**src/rtl/cards_pkg.sv**
```systemverilog
// cards_pkg: shared FSM states, op codes and header-flag position for the card-list allocator
package cards_pkg;
  typedef enum logic [2:0] {S_INIT, S_IDLE, S_RD, S_WAIT, S_CHK, S_WR, S_DONE} state_t;
  localparam logic ALLOC_OP = 1'b0;
  localparam logic FREE_OP = 1'b1;
  function automatic int flag_pos(input int data_w);
    return data_w - 1;
  endfunction
endpackage

```
**src/rtl/block_ptr.sv**
```systemverilog
// block_ptr: next-fit block pointer wrapping from the last block to 1, with probe counter
// Ports: clock/resetn (async active-low), i_clr restarts the probe count,
// i_step advances the pointer and counts a probe, o_ptr block index,
// o_exhausted high while the current probe is the last one a full sweep allows.
module block_ptr #(
  parameter int BW = 10
) (
  input  logic          clock,
  input  logic          resetn,
  input  logic          i_clr,
  input  logic          i_step,
  output logic [BW-1:0] o_ptr,
  output logic          o_exhausted
);
  localparam logic [BW-1:0] LAST = BW'((1 << BW) - 2);
  logic [BW-1:0] r_ptr, r_probe;
  always_ff @(posedge clock or negedge resetn) begin
    if (!resetn) begin
      r_ptr   <= BW'(1);
      r_probe <= '0;
    end else begin
      if (i_clr) r_probe <= '0;
      else if (i_step) r_probe <= r_probe + 1'b1;
      if (i_step) r_ptr <= &r_ptr ? BW'(1) : r_ptr + 1'b1;
    end
  end
  assign o_ptr = r_ptr;
  assign o_exhausted = r_probe == LAST;
endmodule

```
**src/rtl/block_allocator.sv**
```systemverilog
// block_allocator: next-fit heap allocator owning the single port of the card-list RAM
// Ports: clock/resetn (async active-low); req/op/free_addr request in, busy/done/ok/
// out_address/used_count status out; ram_address/ram_clock/ram_data/ram_wren/ram_q RAM port.
// Define ALLOC_FREE_CHECK_EN to make a free read the header first and reject double frees.
import cards_pkg::*;
module block_allocator #(
  parameter int ADDR_W      = 10,
  parameter int DATA_W      = 32,
  parameter int BLOCK_WORDS = 1
) (
  input  logic              clock,
  input  logic              resetn,
  input  logic              req,
  input  logic              op,
  input  logic [ADDR_W-1:0] free_addr,
  output logic              busy,
  output logic              done,
  output logic              ok,
  output logic [ADDR_W-1:0] out_address,
  output logic [ADDR_W:0]   used_count,
  output logic [ADDR_W-1:0] ram_address,
  output logic              ram_clock,
  output logic [DATA_W-1:0] ram_data,
  output logic              ram_wren,
  input  logic [DATA_W-1:0] ram_q
);
  localparam int OFS = $clog2(BLOCK_WORDS);
  localparam int BW = ADDR_W - OFS;
  localparam int FLAG = flag_pos(DATA_W);
  localparam logic [ADDR_W:0] MAX_USED = (ADDR_W+1)'((1 << BW) - 1);
  localparam logic [ADDR_W-1:0] MASK = ADDR_W'(BLOCK_WORDS - 1);
`ifdef ALLOC_FREE_CHECK_EN
  localparam bit FREE_CHECK = 1'b1;
`else
  localparam bit FREE_CHECK = 1'b0;
`endif
  state_t            r_state, w_next;
  logic [BW-1:0]     r_init, w_ptr;
  logic              r_op, r_ok, w_exh, w_step, w_clr, w_flag, w_free_ok;
  logic [ADDR_W-1:0] r_addr, r_out, w_ptr_addr;
  logic [ADDR_W:0]   r_used;
  block_ptr #(.BW(BW)) u_ptr (
    .clock(clock), .resetn(resetn), .i_clr(w_clr), .i_step(w_step),
    .o_ptr(w_ptr), .o_exhausted(w_exh)
  );
  assign w_ptr_addr = ADDR_W'(w_ptr) << OFS;
  assign w_flag = ram_q[FLAG];
  assign w_free_ok = (free_addr & MASK) == '0 && free_addr != '0;
  assign w_clr = r_state == S_IDLE && req;
  // every alloc miss advances, so a full failed sweep lands back on the start block
  assign w_step = r_op == ALLOC_OP && ((r_state == S_CHK && w_flag) || r_state == S_WR);
  always_ff @(posedge clock or negedge resetn) begin
    if (!resetn) r_state <= S_INIT;
    else r_state <= w_next;
  end
  always_comb begin
    w_next = r_state;
    case (r_state)
      S_INIT: w_next = &r_init ? S_IDLE : S_INIT;
      S_IDLE: w_next = !req ? S_IDLE : op == ALLOC_OP ? S_RD : !w_free_ok ? S_DONE : FREE_CHECK ? S_RD : S_WR;
      S_RD:   w_next = S_WAIT;
      S_WAIT: w_next = S_CHK;
      S_CHK:  w_next = r_op == ALLOC_OP ? (!w_flag ? S_WR : w_exh ? S_DONE : S_RD) : (w_flag ? S_WR : S_DONE);
      S_WR:   w_next = S_DONE;
      S_DONE: w_next = S_IDLE;
      default: w_next = S_INIT;
    endcase
  end
  always_comb begin
    busy = r_state != S_IDLE;
    done = r_state == S_DONE;
    ram_wren = resetn && (r_state == S_INIT || r_state == S_WR);
    ram_address = r_state == S_INIT ? ADDR_W'(r_init) << OFS :
                  r_state inside {S_RD, S_WAIT, S_CHK, S_WR} ? (r_op == FREE_OP ? r_addr : w_ptr_addr) : '0;
    ram_data = (r_state == S_WR && r_op == ALLOC_OP) ? DATA_W'(1) << FLAG : '0;
  end
  always_ff @(posedge clock or negedge resetn) begin
    if (!resetn) begin
      r_init <= '0;
      r_op   <= ALLOC_OP;
      r_addr <= '0;
      r_ok   <= 1'b0;
      r_out  <= '0;
      r_used <= '0;
    end else begin
      if (r_state == S_INIT) r_init <= r_init + 1'b1;
      if (w_clr) begin
        r_op   <= op;
        r_addr <= free_addr;
        r_ok   <= 1'b0;
        r_out  <= '0;
      end
      if (r_state == S_WR) begin
        r_ok   <= 1'b1;
        r_out  <= r_op == ALLOC_OP ? w_ptr_addr : '0;
        r_used <= r_op == ALLOC_OP ? r_used + (ADDR_W+1)'(r_used != MAX_USED) : r_used - (ADDR_W+1)'(r_used != '0);
      end
    end
  end
  assign ok = r_ok;
  assign out_address = r_out;
  assign used_count = r_used;
  assign ram_clock = clock;
endmodule

```
**config.mk**
```make
export PLATFORM = ihp-sg13g2
export DESIGN_NAME = block_allocator
export DESIGN_NICKNAME = d
export VERILOG_FILES = /design/src/rtl/cards_pkg.sv /design/src/rtl/block_ptr.sv /design/src/rtl/block_allocator.sv
export SDC_FILE = /design/constraint.sdc
export NUM_CORES = 1
export LEC_CHECK = 0
export BUFFER_PORTS_ARGS = -buffer_cell sg13g2_buf_2
export CORE_ASPECT_RATIO = 1.25
export CORE_MARGIN = 20
export CORE_UTILIZATION = 54
export CTS_BUF_LIST = sg13g2_buf_2
export CTS_CLUSTER_DIAMETER = 150
export DETAILED_ROUTE_END_ITERATION = 10
export GPL_ROUTABILITY_DRIVEN = 0
export PLACE_DENSITY = 0.93
export SLEW_MARGIN = 15
export SYNTH_ARGS = -nofsm -noshare
export SYNTH_HDL_FRONTEND = slang
export SYNTH_SLANG_ARGS = --single-unit
```
**constraint.sdc**
```tcl
create_clock -name clock -period 1.6 [get_ports clock]
set_clock_uncertainty 0.1 [all_clocks]
set_input_delay 0.32 -clock clock [delete_from_list [all_inputs] [get_ports clock]]
set_output_delay 0.32 -clock clock [all_outputs]
set_load 0.005 [all_outputs]
```
Word level (Yosys, flattened, before mapping)
Index checks and enable logic that the tools add are counted.
{"block": "classes", "addsub": 5, "multipliers": 0, "n_div": 0, "order_cmp": 0, "n_eq_ne": 9, "shifts": 0, "muxes": 22, "bitwise_logic": 1, "reduce_logical": 15}
{"operator": "two-way mux 10 bit", "count": 9}
{"operator": "two-way mux 32 bit", "count": 1}
{"operator": "adder 10 x 1 -> 10 bit (second input constant)", "count": 3}
{"operator": "case mux 3 bit (7 select lines)", "count": 1}
{"operator": "AND reduction 10 bit", "count": 2}
{"operator": "two-way mux 3 bit", "count": 5}
{"operator": "adder 11 x 1 -> 11 bit", "count": 1}
{"operator": "two-way mux 11 bit", "count": 1}
{"operator": "!= test 11 x 10 -> 1 bit (second input constant)", "count": 1}
{"operator": "nonzero test 11 bit", "count": 1}
{"operator": "subtractor 11 x 1 -> 11 bit", "count": 1}
{"operator": "equality test 10 bit (second input constant)", "count": 1}
{"operator": "nonzero test 10 bit", "count": 1}
{"operator": "equality test 3 bit (second input constant)", "count": 3}
{"operator": "equality test 3 x 2 -> 1 bit (second input constant)", "count": 2}
{"operator": "logical AND 1 bit", "count": 5}
{"operator": "two-way mux 2 bit", "count": 2}
{"operator": "nonzero test 2 bit", "count": 2}
{"operator": "nonzero test 4 bit", "count": 1}
{"operator": "equality test 3 x 1 -> 1 bit (second input constant)", "count": 1}
{"operator": "zero test 3 bit", "count": 1}
{"operator": "two-way mux 1 bit", "count": 3}
{"operator": "!= test 3 x 1 -> 1 bit (second input constant)", "count": 1}
{"operator": "logical OR 1 bit", "count": 2}
{"operator": "inverter 1 bit", "count": 1}
{"block": "word_totals", "reg_bits": 66, "latchBits": 0, "ram_bits": 0, "mem_bits_ro": 0, "out_inout_bits": 68, "n_memories": 0}

Logic depth before layout (Yosys ltp)
Gate-level depths: netlist of the first run.
{"block": "logic_depth", "word_depth": 6, "depth_mapped": 7}

Hierarchy
Synthesis of the first run repeated with hierarchy kept, for this count alone.
{"block": "unflattened", "hier_cells": 425, "area_unflattened_um2": 6805.7}
{"mod": "block_allocator", "n_inst": 1, "cells_per_inst": 331, "area_per_inst_um2": 5049.4, "seq_area_each_um2": 2253.5}
{"mod": "block_ptr", "n_inst": 1, "cells_per_inst": 94, "area_per_inst_um2": 1756.3, "seq_area_each_um2": 979.8}

==> results.txt, run 1 <==
CP max FO - 16
Total CTS buffers - 17
Starting DRT DRC Count - 186
Worst-margin pin slew - 0.3086 ns
IO buf count - 51
H-tree levels - 4
Status - complete, but fails checks
Max_cap viols - 0
Ys Warns - 1
Most common cell after layout, fill and taps aside - buf_2
Max frequency - 655.6 MHz
Post-layout minimum cycle time - 1.528 ns
Area after DPL - 7073 um^2
Cells after DPL - 472
CP dominant cell by count - buf_2
Area delta synth->final - 14.12%
Largest net degree at the start of global routing - 17
DRC viols - 0
Sequential area share after synthesis - 0.4984
Crit end category - output port
Storage cell area - 3239 um^2
Comb power frac - 0.314
Pins over their fanout limit - 1
Worst setup path class - clock port to output port
Hold WS - 0.1626 ns
Via Count - 3112
Critical path, cell by cell - buf_4 -> buf_2 -> buf_2
Slew Limit Fails - 0
Die H - 162.6 um
Slowest CP cell - buf_4
Pwr dens - 764.3 nW/um^2
Yosys reg bits - 66
Critical path arrival - 1.11 ns
Period utilization - 0.9551
Hold Crit Class - input port to flop
Violated checks - fanout limit
Initial antenna violation count - 0
Vias in the first global route - 3000
Unique cell type count in the Yosys netlist - 32
Clk root buf - buf_2
Routed WL - 13040 um
Sw Pwr - 1.695 mW
GR Overflow Total - 0
GR Util All Layers - 0.08094
Critical path buffer and inverter count - 3
Netlist Area Pre-Place - 6488 um^2
Final Hold Vio Count - 0
Top_reg_cell synth - dfrbpq_1
Sw Share - 0.2995
Footprint of the multi-input gates - 2765 um^2
Fill count - 534
Reg clk slew, reported paths - 0.06 ns
Nets@finish - 544
ANT cells - 0
Drt via density - 6.114
Die X - 138.0 um
CP required - 1.18 ns
Cell Int Power - 3.964 mW
Total iterations of the first detailed-routing run - 4
Hold_buf cts - 0
Tot Pwr - 5.659 mW
Routed WL per cell - 25.61 um
Final setup fails - 0
Final worst slack - 0.07182 ns
Cell family with most CP delay - buffers and inverters
Cells after synthesis - 398
Fin cells - 509
Sequential Power Share - 0.570
Ports - 114
First-pass GRT wire length - 20010 um
Post-Syn Area per Cell - 16.30 um^2
Fraction of layout cells with a size suffix above 1 - 0.1768
Most frequent cells in the layout - buf_2 (73), dfrbpq_1 (63), buf_1 (40)
CP peak stage delay - 0.11 ns
Clk Latency, worst-skew pair - 0.26 ns
Max VDD drop - 3.929 mV
Power share of the clock group - 0.116
Worst slack at placement - 0.07848 ns
# Taps - 0
Starting Density - 0.5683
Dpl hpwl - 10310 um
Die area - 22440 um^2
Clk buf depth - 2
Final Instance Area - 7405 um^2
Core Rows - 31
CTS tree - done
Startpoint type of the worst setup path - clock port
Final ANT Viol Nets - 0
Slew HR - 0.8769
Core box area - 11420 um^2
Leak - 292.2 nW
[power by group through the flow]
| stage | sequential (mW) | clock, mW | combinational, mW |
|---|---|---|---|
| 2_1_floorplan | 3.15 | 0.0117 | 1.14 |
| 3_3_place_gp | 3.21 | 0.0166 | 1.59 |
| 3_5_place_dp | 3.25 | 0.0166 | 1.67 |
| 4_1_cts | 3.22 | 0.667 | 1.72 |
| 5_1_grt | 3.26 | 0.734 | 1.97 |
| 6_report | 3.23 | 0.655 | 1.78 |
[kinds of logic after synthesis]
group / after synthesis / synth area share
AND/OR/NAND/NOR: 144 / 0.2028
AO/OA/AOI/OAI: 72 / 0.1076
buffers and inverters: 68 / 0.07886
flip-flops: 66 / 0.4984
XOR/XNOR: 36 / 0.08054
multiplexers: 11 / 0.03076
other: 1 / 0.001119
[routing by layer]
layer	track usage	vias to the layer above	wire length, um
Metal5	0	-	36
Metal1	-	1556	-
Metal4	0.002536	5	824
Metal3	0.1048	155	4982
Metal2	0.2346	1396	7195
[worst reg2reg max path, stage delays in order (launching register included)]
cell and delay (ns):
dfrbpq_1 0.25, buf_1 0.16, nand3_1 0.16, or4_1 0.23
o21ai_1 0.12, nand2_1 0.11, mux2_1 0.15, xnor2_1 0.09
[cell usage after synthesis (all sizes together), types with 6 or more instances]
master  instances  share of area
and2            8          0.011
a22oi          11          0.018
dfrbpq         66           0.50
xnor2          22          0.049
nor3            9          0.014
a21oi          22          0.031
nor2b          13          0.018
nand4           6          0.010
xor2           14          0.031
inv            20          0.017
buf            48          0.062
o21ai          33          0.046
mux2           11          0.031
nand2          32          0.036
nor4            8          0.017
nand3          21          0.029
nor2           29          0.034
[layout make-up]
cell class | instances | area share
Timing Repair Buffer | 98 | 0.1117
Tie cell | 31 | 0.03038
Clock buffer | 18 | 0.02279
Multi-Input combinational cell | 263 | 0.3734
Inverter | 20 | 0.01470
Clock inverter | 13 | 0.009556
Sequential cell | 66 | 0.4374
[timing repair]
item / CTS / global route
resized for setup: 10 / 5
pin swaps: 0 / 4
setup endpoints to repair: 10 / 8
setup buffers: 2 / 5
[flip-flops by register name, summed over array words and instances, names as in the netlist]
register	flops
used_count	11
out_address	10
r_addr	10
r_init	10
u_ptr.o_ptr	10
u_ptr.r_probe	10
r_state	3
ok	1
r_op	1
[path summary, 6_finish.rpt]
check / from / end / slack (ns) / cells after the start
worst max-delay path: clock / ram_clock / 0.07 / 3
worst min-delay path: free_addr[3] / r_addr[3] / 0.16 / 2
worst max register to register: used_count[2] / used_count[9] / 0.09 / 7
worst min register to register: r_init[9] / r_init[9] / 0.21 / 1
max in group asynchronous: resetn / r_init[7] / 0.74 / 3
min in group asynchronous: resetn / r_state[1] / 0.21 / 1
[through the flow]
stage | TNS (ns) | utilization
after floorplan | 0 | -
after global placement | 0 | 0.6194
after detailed placement | 0 | 0.6194
after CTS | 0 | 0.6431
after global routing | -0.05338 | 0.6485
final | 0 | 0.6485
(Power assumes the default switching activity.)
==> run 2, diff against run 1 <==
- CTS_BUF_LIST: sg13g2_buf_2 -> sg13g2_buf_4
==> run 2 against run 1 <==
  * Flip-flop and latch count is the same
  * The flow still finishes with violations (fanout limit)
  * Wire length increased by 11%
  * Via count rose by 7.9%
  * First-iteration DRC count increased by 37%
  * Register-to-register slack got worse by 0.05 ns
  * Sequential power hardly changed
  * Worst hold slack got worse by 0.10 ns
  * Cell count grew 2.9%
  * Global-route usage rose by 0.53 points
  * Largest cell class unchanged
  * Worst setup slack got worse by 0.061 ns
==> results.txt, run 2 (synthesis results as in run 1) <==
First-pass GRT wire length - 21060 um
Final Hold Vio Count - 0
Starting Density - 0.5683
Post-layout minimum cycle time - 1.589 ns
GR Overflow Total - 0
Most common cell after layout, fill and taps aside - dfrbpq_1
Die H - 162.6 um
CP required - 1.18 ns
Area delta synth->final - 18.06%
Worst reg2reg path startpoint - used_count[2]
Startpoint type of the worst setup path - flop
Starting DRT DRC Count - 255
Final setup fails - 0
Fraction of layout cells with a size suffix above 1 - 0.1832
Final worst slack - 0.01074 ns
Nets@finish - 558
Max_cap viols - 0
Max reg flops - 11
Cell family with most CP delay - buffers and inverters
Unrepaired setup endpoints after global routing - yes
Pins over their fanout limit - 1
Critical path arrival - 1.17 ns
WL Metal2 - 7681 um
Hold Startpoint - op
Cells after DPL - 472
Vias in the first global route - 3109
Critical path, cell by cell - buf_1 -> xnor2_1 -> buf_1 -> o21ai_1 -> buf_2
Most frequent cells in the layout - dfrbpq_1 (63), buf_2 (57), buf_1 (48)
Slew HR - 0.8733
Max frequency - 629.2 MHz
Die area - 22440 um^2
Routed WL - 14500 um
Worst-margin pin slew - 0.3176 ns
Via Count - 3357
Slew Limit Fails - 0
Cell Int Power - 4.291 mW
GR Util All Layers - 0.08622
Fin cells - 524
Clk Latency, worst-skew pair - 0.37 ns
Worst setup path class - flop to output port
Metal4 Wirelength - 1187 um
Worst r2r dst - used_count[9]
Sw Share - 0.2988
DRC viols - 0
Tot Pwr - 6.120 mW
Dpl hpwl - 10310 um
Worst slack at placement - 0.07848 ns
Die X - 138.0 um
Comb power frac - 0.319
ANT cells - 0
Final ANT Viol Nets - 0
Post-Route Utilization - 0.6709
CP peak stage delay - 0.21 ns
Hold path endpoint - r_op
Power share of the clock group - 0.153
CP max FO - 4
Crit end category - output port
FF-to-FF path depth - 7
Reg clk slew, reported paths - 0.05 ns
Slowest CP cell - dfrbpq_2
CTS tree - done
Min-Delay Path Depth - 3
Initial antenna violation count - 0
Sw Pwr - 1.828 mW
Pwr dens - 798.9 nW/um^2
WL Metal3 - 5583 um
Routed WL per cell - 27.66 um
CP dominant cell by count - buf_1
Leak - 285.8 nW
Largest net degree at the start of global routing - 17
Sequential Power Share - 0.529
Status - complete, but fails checks
Max VDD drop - 8.089 mV
Hold WS - 0.05825 ns
# Taps - 0
IO buf count - 51
Hold Crit Class - input port to flop
Worst R2R Setup Slack - 0.04 ns
Period utilization - 0.9933
Violated checks - fanout limit
Drt via density - 6.406
Total iterations of the first detailed-routing run - 4
Core box area - 11420 um^2
Critical path buffer and inverter count - 3
Ports - 114
Core Rows - 31
-- run 2: changes by cell type in the layout (fill, tap and decap cells not counted), sizes merged --
cell and delta:
buf +14, inv +1
-- run 2: final cells by class --
type,instances,area [um^2]
Multi-Input combinational cell,263,2765
Tie cell,31,225.0
Clock buffer,21,299.4
Clock inverter,14,76.20
Inverter,20,108.9
Fill cell,500,3758
Timing Repair Buffer,109,947.1
Sequential cell,66,3239
-- run 2: metal layers --
metal / track usage / vias to the layer above / part of all wire
Metal4: 0.003804 / 6 / 0.082
Metal3: 0.1140 / 197 / 0.39
Metal1: - / 1588 / -
Metal5: 0 / - / 0.0028
Metal2: 0.2456 / 1566 / 0.53
-- run 2: power by group through the flow --
stage	clock (mW)	sequential (mW)	combinational, mW
floorplan	0.0117	3.15	1.14
global placement	0.0166	3.21	1.59
detailed placement	0.0166	3.25	1.67
CTS	0.941	3.23	1.75
global route	1.01	3.27	2.13
finish	0.936	3.23	1.95
-- run 2: how the worst max path moves through the flow --
stage / from / to / depth (start not counted)
global placement: used_count[6] / used_count[5] / 6
detailed placement: used_count[6] / used_count[5] / 6
finish: r_state[1] / ram_address[2] / 5
global route: r_state[0] / ram_address[1] / 6
floorplan: r_state[1] / u_ptr.o_ptr[9] / 7
CTS: r_state[2] / ram_data[31] / 4
-- run 2: repair_timing --
item	in CTS	in global routing
pin swaps	1	6
resized for setup	11	11
setup buffers	4	14
endpoints found under the setup margin	12	16
hold buffers	0	0
-- run 2: through the flow --
stage                     area (um^2)  TNS [ns]
after floorplan                  6706         0
after global placement           7073         0
after detailed placement         7073         0
after CTS                        7495  -0.04273
after global routing             7660   -0.5635
final                            7660         0
-- run 2: worst min-delay path, delay by kind of cell --
kind / cells / cell delay [ns]
AND/OR/NAND/NOR: 1 / 0.04
buffers and inverters: 1 / 0.08
AO/OA/AOI/OAI: 1 / 0.05
==> run 3, diff against run 2 <==
- GPL_TIMING_DRIVEN: unset -> 0
==> run 3 against run 2 <==
  * The flow finishes with violations (fanout limit, setup timing)
  * Largest cell class unchanged
  * Cell count is 13% higher
  * Worst setup slack worse by 0.20 ns
  * Via count is 17% higher
  * Sequential share of layout area is 4.4 points lower
  * Critical path type unchanged
  * Total power is 14% higher
  * Critical path depth is 3 higher
  * Critical endpoint unchanged
  * Global-route usage is 1.6 points higher
  * Maximum frequency is 11% lower
  * Highest routed layer unchanged
  * Wire length is 28% higher
  * Flip-flop and latch count stayed put
  * Count of clock-buffer cells in the layout stayed put
==> results.txt, run 3 (synthesis results as in run 1) <==
Routing usage on Metal4 - 0.009721
Routed WL per cell - 31.41 um
Area delta synth->final - 31.94%
GRT busiest layer - Metal2
Clk Latency, worst-skew pair - 0.37 ns
Crit end category - output port
Tot Pwr - 6.967 mW
Slowest CP cell - dfrbpq_2
Period utilization - 1.121
GR Overflow Total - 0
Post-Route Utilization - 0.7497
Cells after DPL - 508
# Taps - 0
CP peak stage delay - 0.21 ns
Final ANT Viol Nets - 0
CP required - 1.18 ns
Status - complete, but fails checks
Fill count - 417
Startpoint type of the worst setup path - flop
Area after DPL - 7379 um^2
Pwr dens - 813.8 nW/um^2
Post-layout minimum cycle time - 1.793 ns
DRC viols - 0
Leak - 253.5 nW
Die H - 162.6 um
Starting Density - 0.5683
Final Hold Vio Count - 0
GR Util All Layers - 0.1019
Drt via density - 6.632
Max frequency - 557.6 MHz
Total iterations of the first detailed-routing run - 4
CP max FO - 8
Via Count - 3913
Unrepaired setup endpoints after global routing - yes
Critical path, cell by cell - buf_8 -> buf_16 -> nor3_2 -> buf_2 -> buf_8 -> nand2_1 -> o21ai_1 -> buf_2
Most frequent cells in the layout - buf_1 (93), buf_2 (65), dfrbpq_1 (59)
Slew Limit Fails - 0
Worst setup path class - flop to output port
Max VDD drop - 11.43 mV
Ports - 114
IO buf count - 51
Reg clk slew, reported paths - 0.05 ns
Die X - 138.0 um
Starting DRT DRC Count - 334
Final worst slack - -0.1933 ns
Largest net degree at the start of global routing - 17
Worst slack at placement - -0.3306 ns
Core box area - 11420 um^2
Max_cap viols - 0
Storage cell area - 3246 um^2
Die area - 22440 um^2
Hold WS - 0.04027 ns
Final setup fails - 17
Worst-margin pin slew - 0.2766 ns
Total negative slack - -1.828 ns
Critical path arrival - 1.37 ns
Fraction of layout cells with a size suffix above 1 - 0.2407
Nets@finish - 624
Core Rows - 31
Vias in the first global route - 3510
Metal3 Usage GRT - 0.1344
Dpl hpwl - 10510 um
Footprint of the multi-input gates - 2854 um^2
First-pass GRT wire length - 24930 um
CTS tree - done
ANT cells - 0
Hold Crit Class - input port to flop
Fin cells - 590
Routed WL - 18530 um
Final Instance Area - 8560 um^2
Violated checks - fanout limit, setup timing
Max reg flops - 11
Metal2 global-route usage - 0.2855
Slew HR - 0.8897
Initial antenna violation count - 0
Most common cell after layout, fill and taps aside - buf_1
Pins over their fanout limit - 1
## run 3: changes by cell type in the layout (fill, tap and decap cells not counted), sizes merged
cell / previous run / this run
buf: 130 / 196
## run 3: power breakdown
part	total, mW	internal [mW]	switching (mW)
Clock	0.968	0.500	0.468
Sequential	3.26	2.92	0.338
Combinational	2.74	1.34	1.40
## run 3: worst paths after layout
kind                                start        endpoint  slack (ns)  cells past startpoint
max                            r_state[2]  ram_address[2]       -0.19                      8
min reg2reg                out_address[9]  out_address[9]        0.20                      2
min                          free_addr[7]       r_addr[7]        0.04                      2
max reg2reg                 used_count[6]   used_count[7]       -0.13                      9
max in group asynchronous          resetn       r_init[3]        0.78                      3
min in group asynchronous          resetn   used_count[7]        0.22                      2
## run 3: routing by layer
layer	vias up	share of wire	wire length [um]
Metal4	17	0.14	2648
Metal5	-	0.0060	112
Metal2	1797	0.48	8852
Metal3	378	0.37	6919
Metal1	1721	-	-
## run 3: area by class of cell
cell class / instances / share of cell area
Clock inverter: 14 / 0.008902
Multi-Input combinational cell: 263 / 0.3334
Tie cell: 31 / 0.02628
Sequential cell: 66 / 0.3792
Timing Repair Buffer: 129 / 0.1441
Buffer: 46 / 0.06020
Clock buffer: 21 / 0.03497
Inverter: 20 / 0.01293
## run 3: repair_timing
action	in CTS	in global routing
resized for setup	55	38
hold buffers	0	0
endpoints found under the setup margin	26	39
setup buffers	19	36
pin swaps	13	25
## run 3: worst max-delay path: cells and delay by family (launching register included)
kind	cells	cell delay, ns
simple gates	2	0.20
compound gates	1	0.09
flops	1	0.21
buf+inv	5	0.51
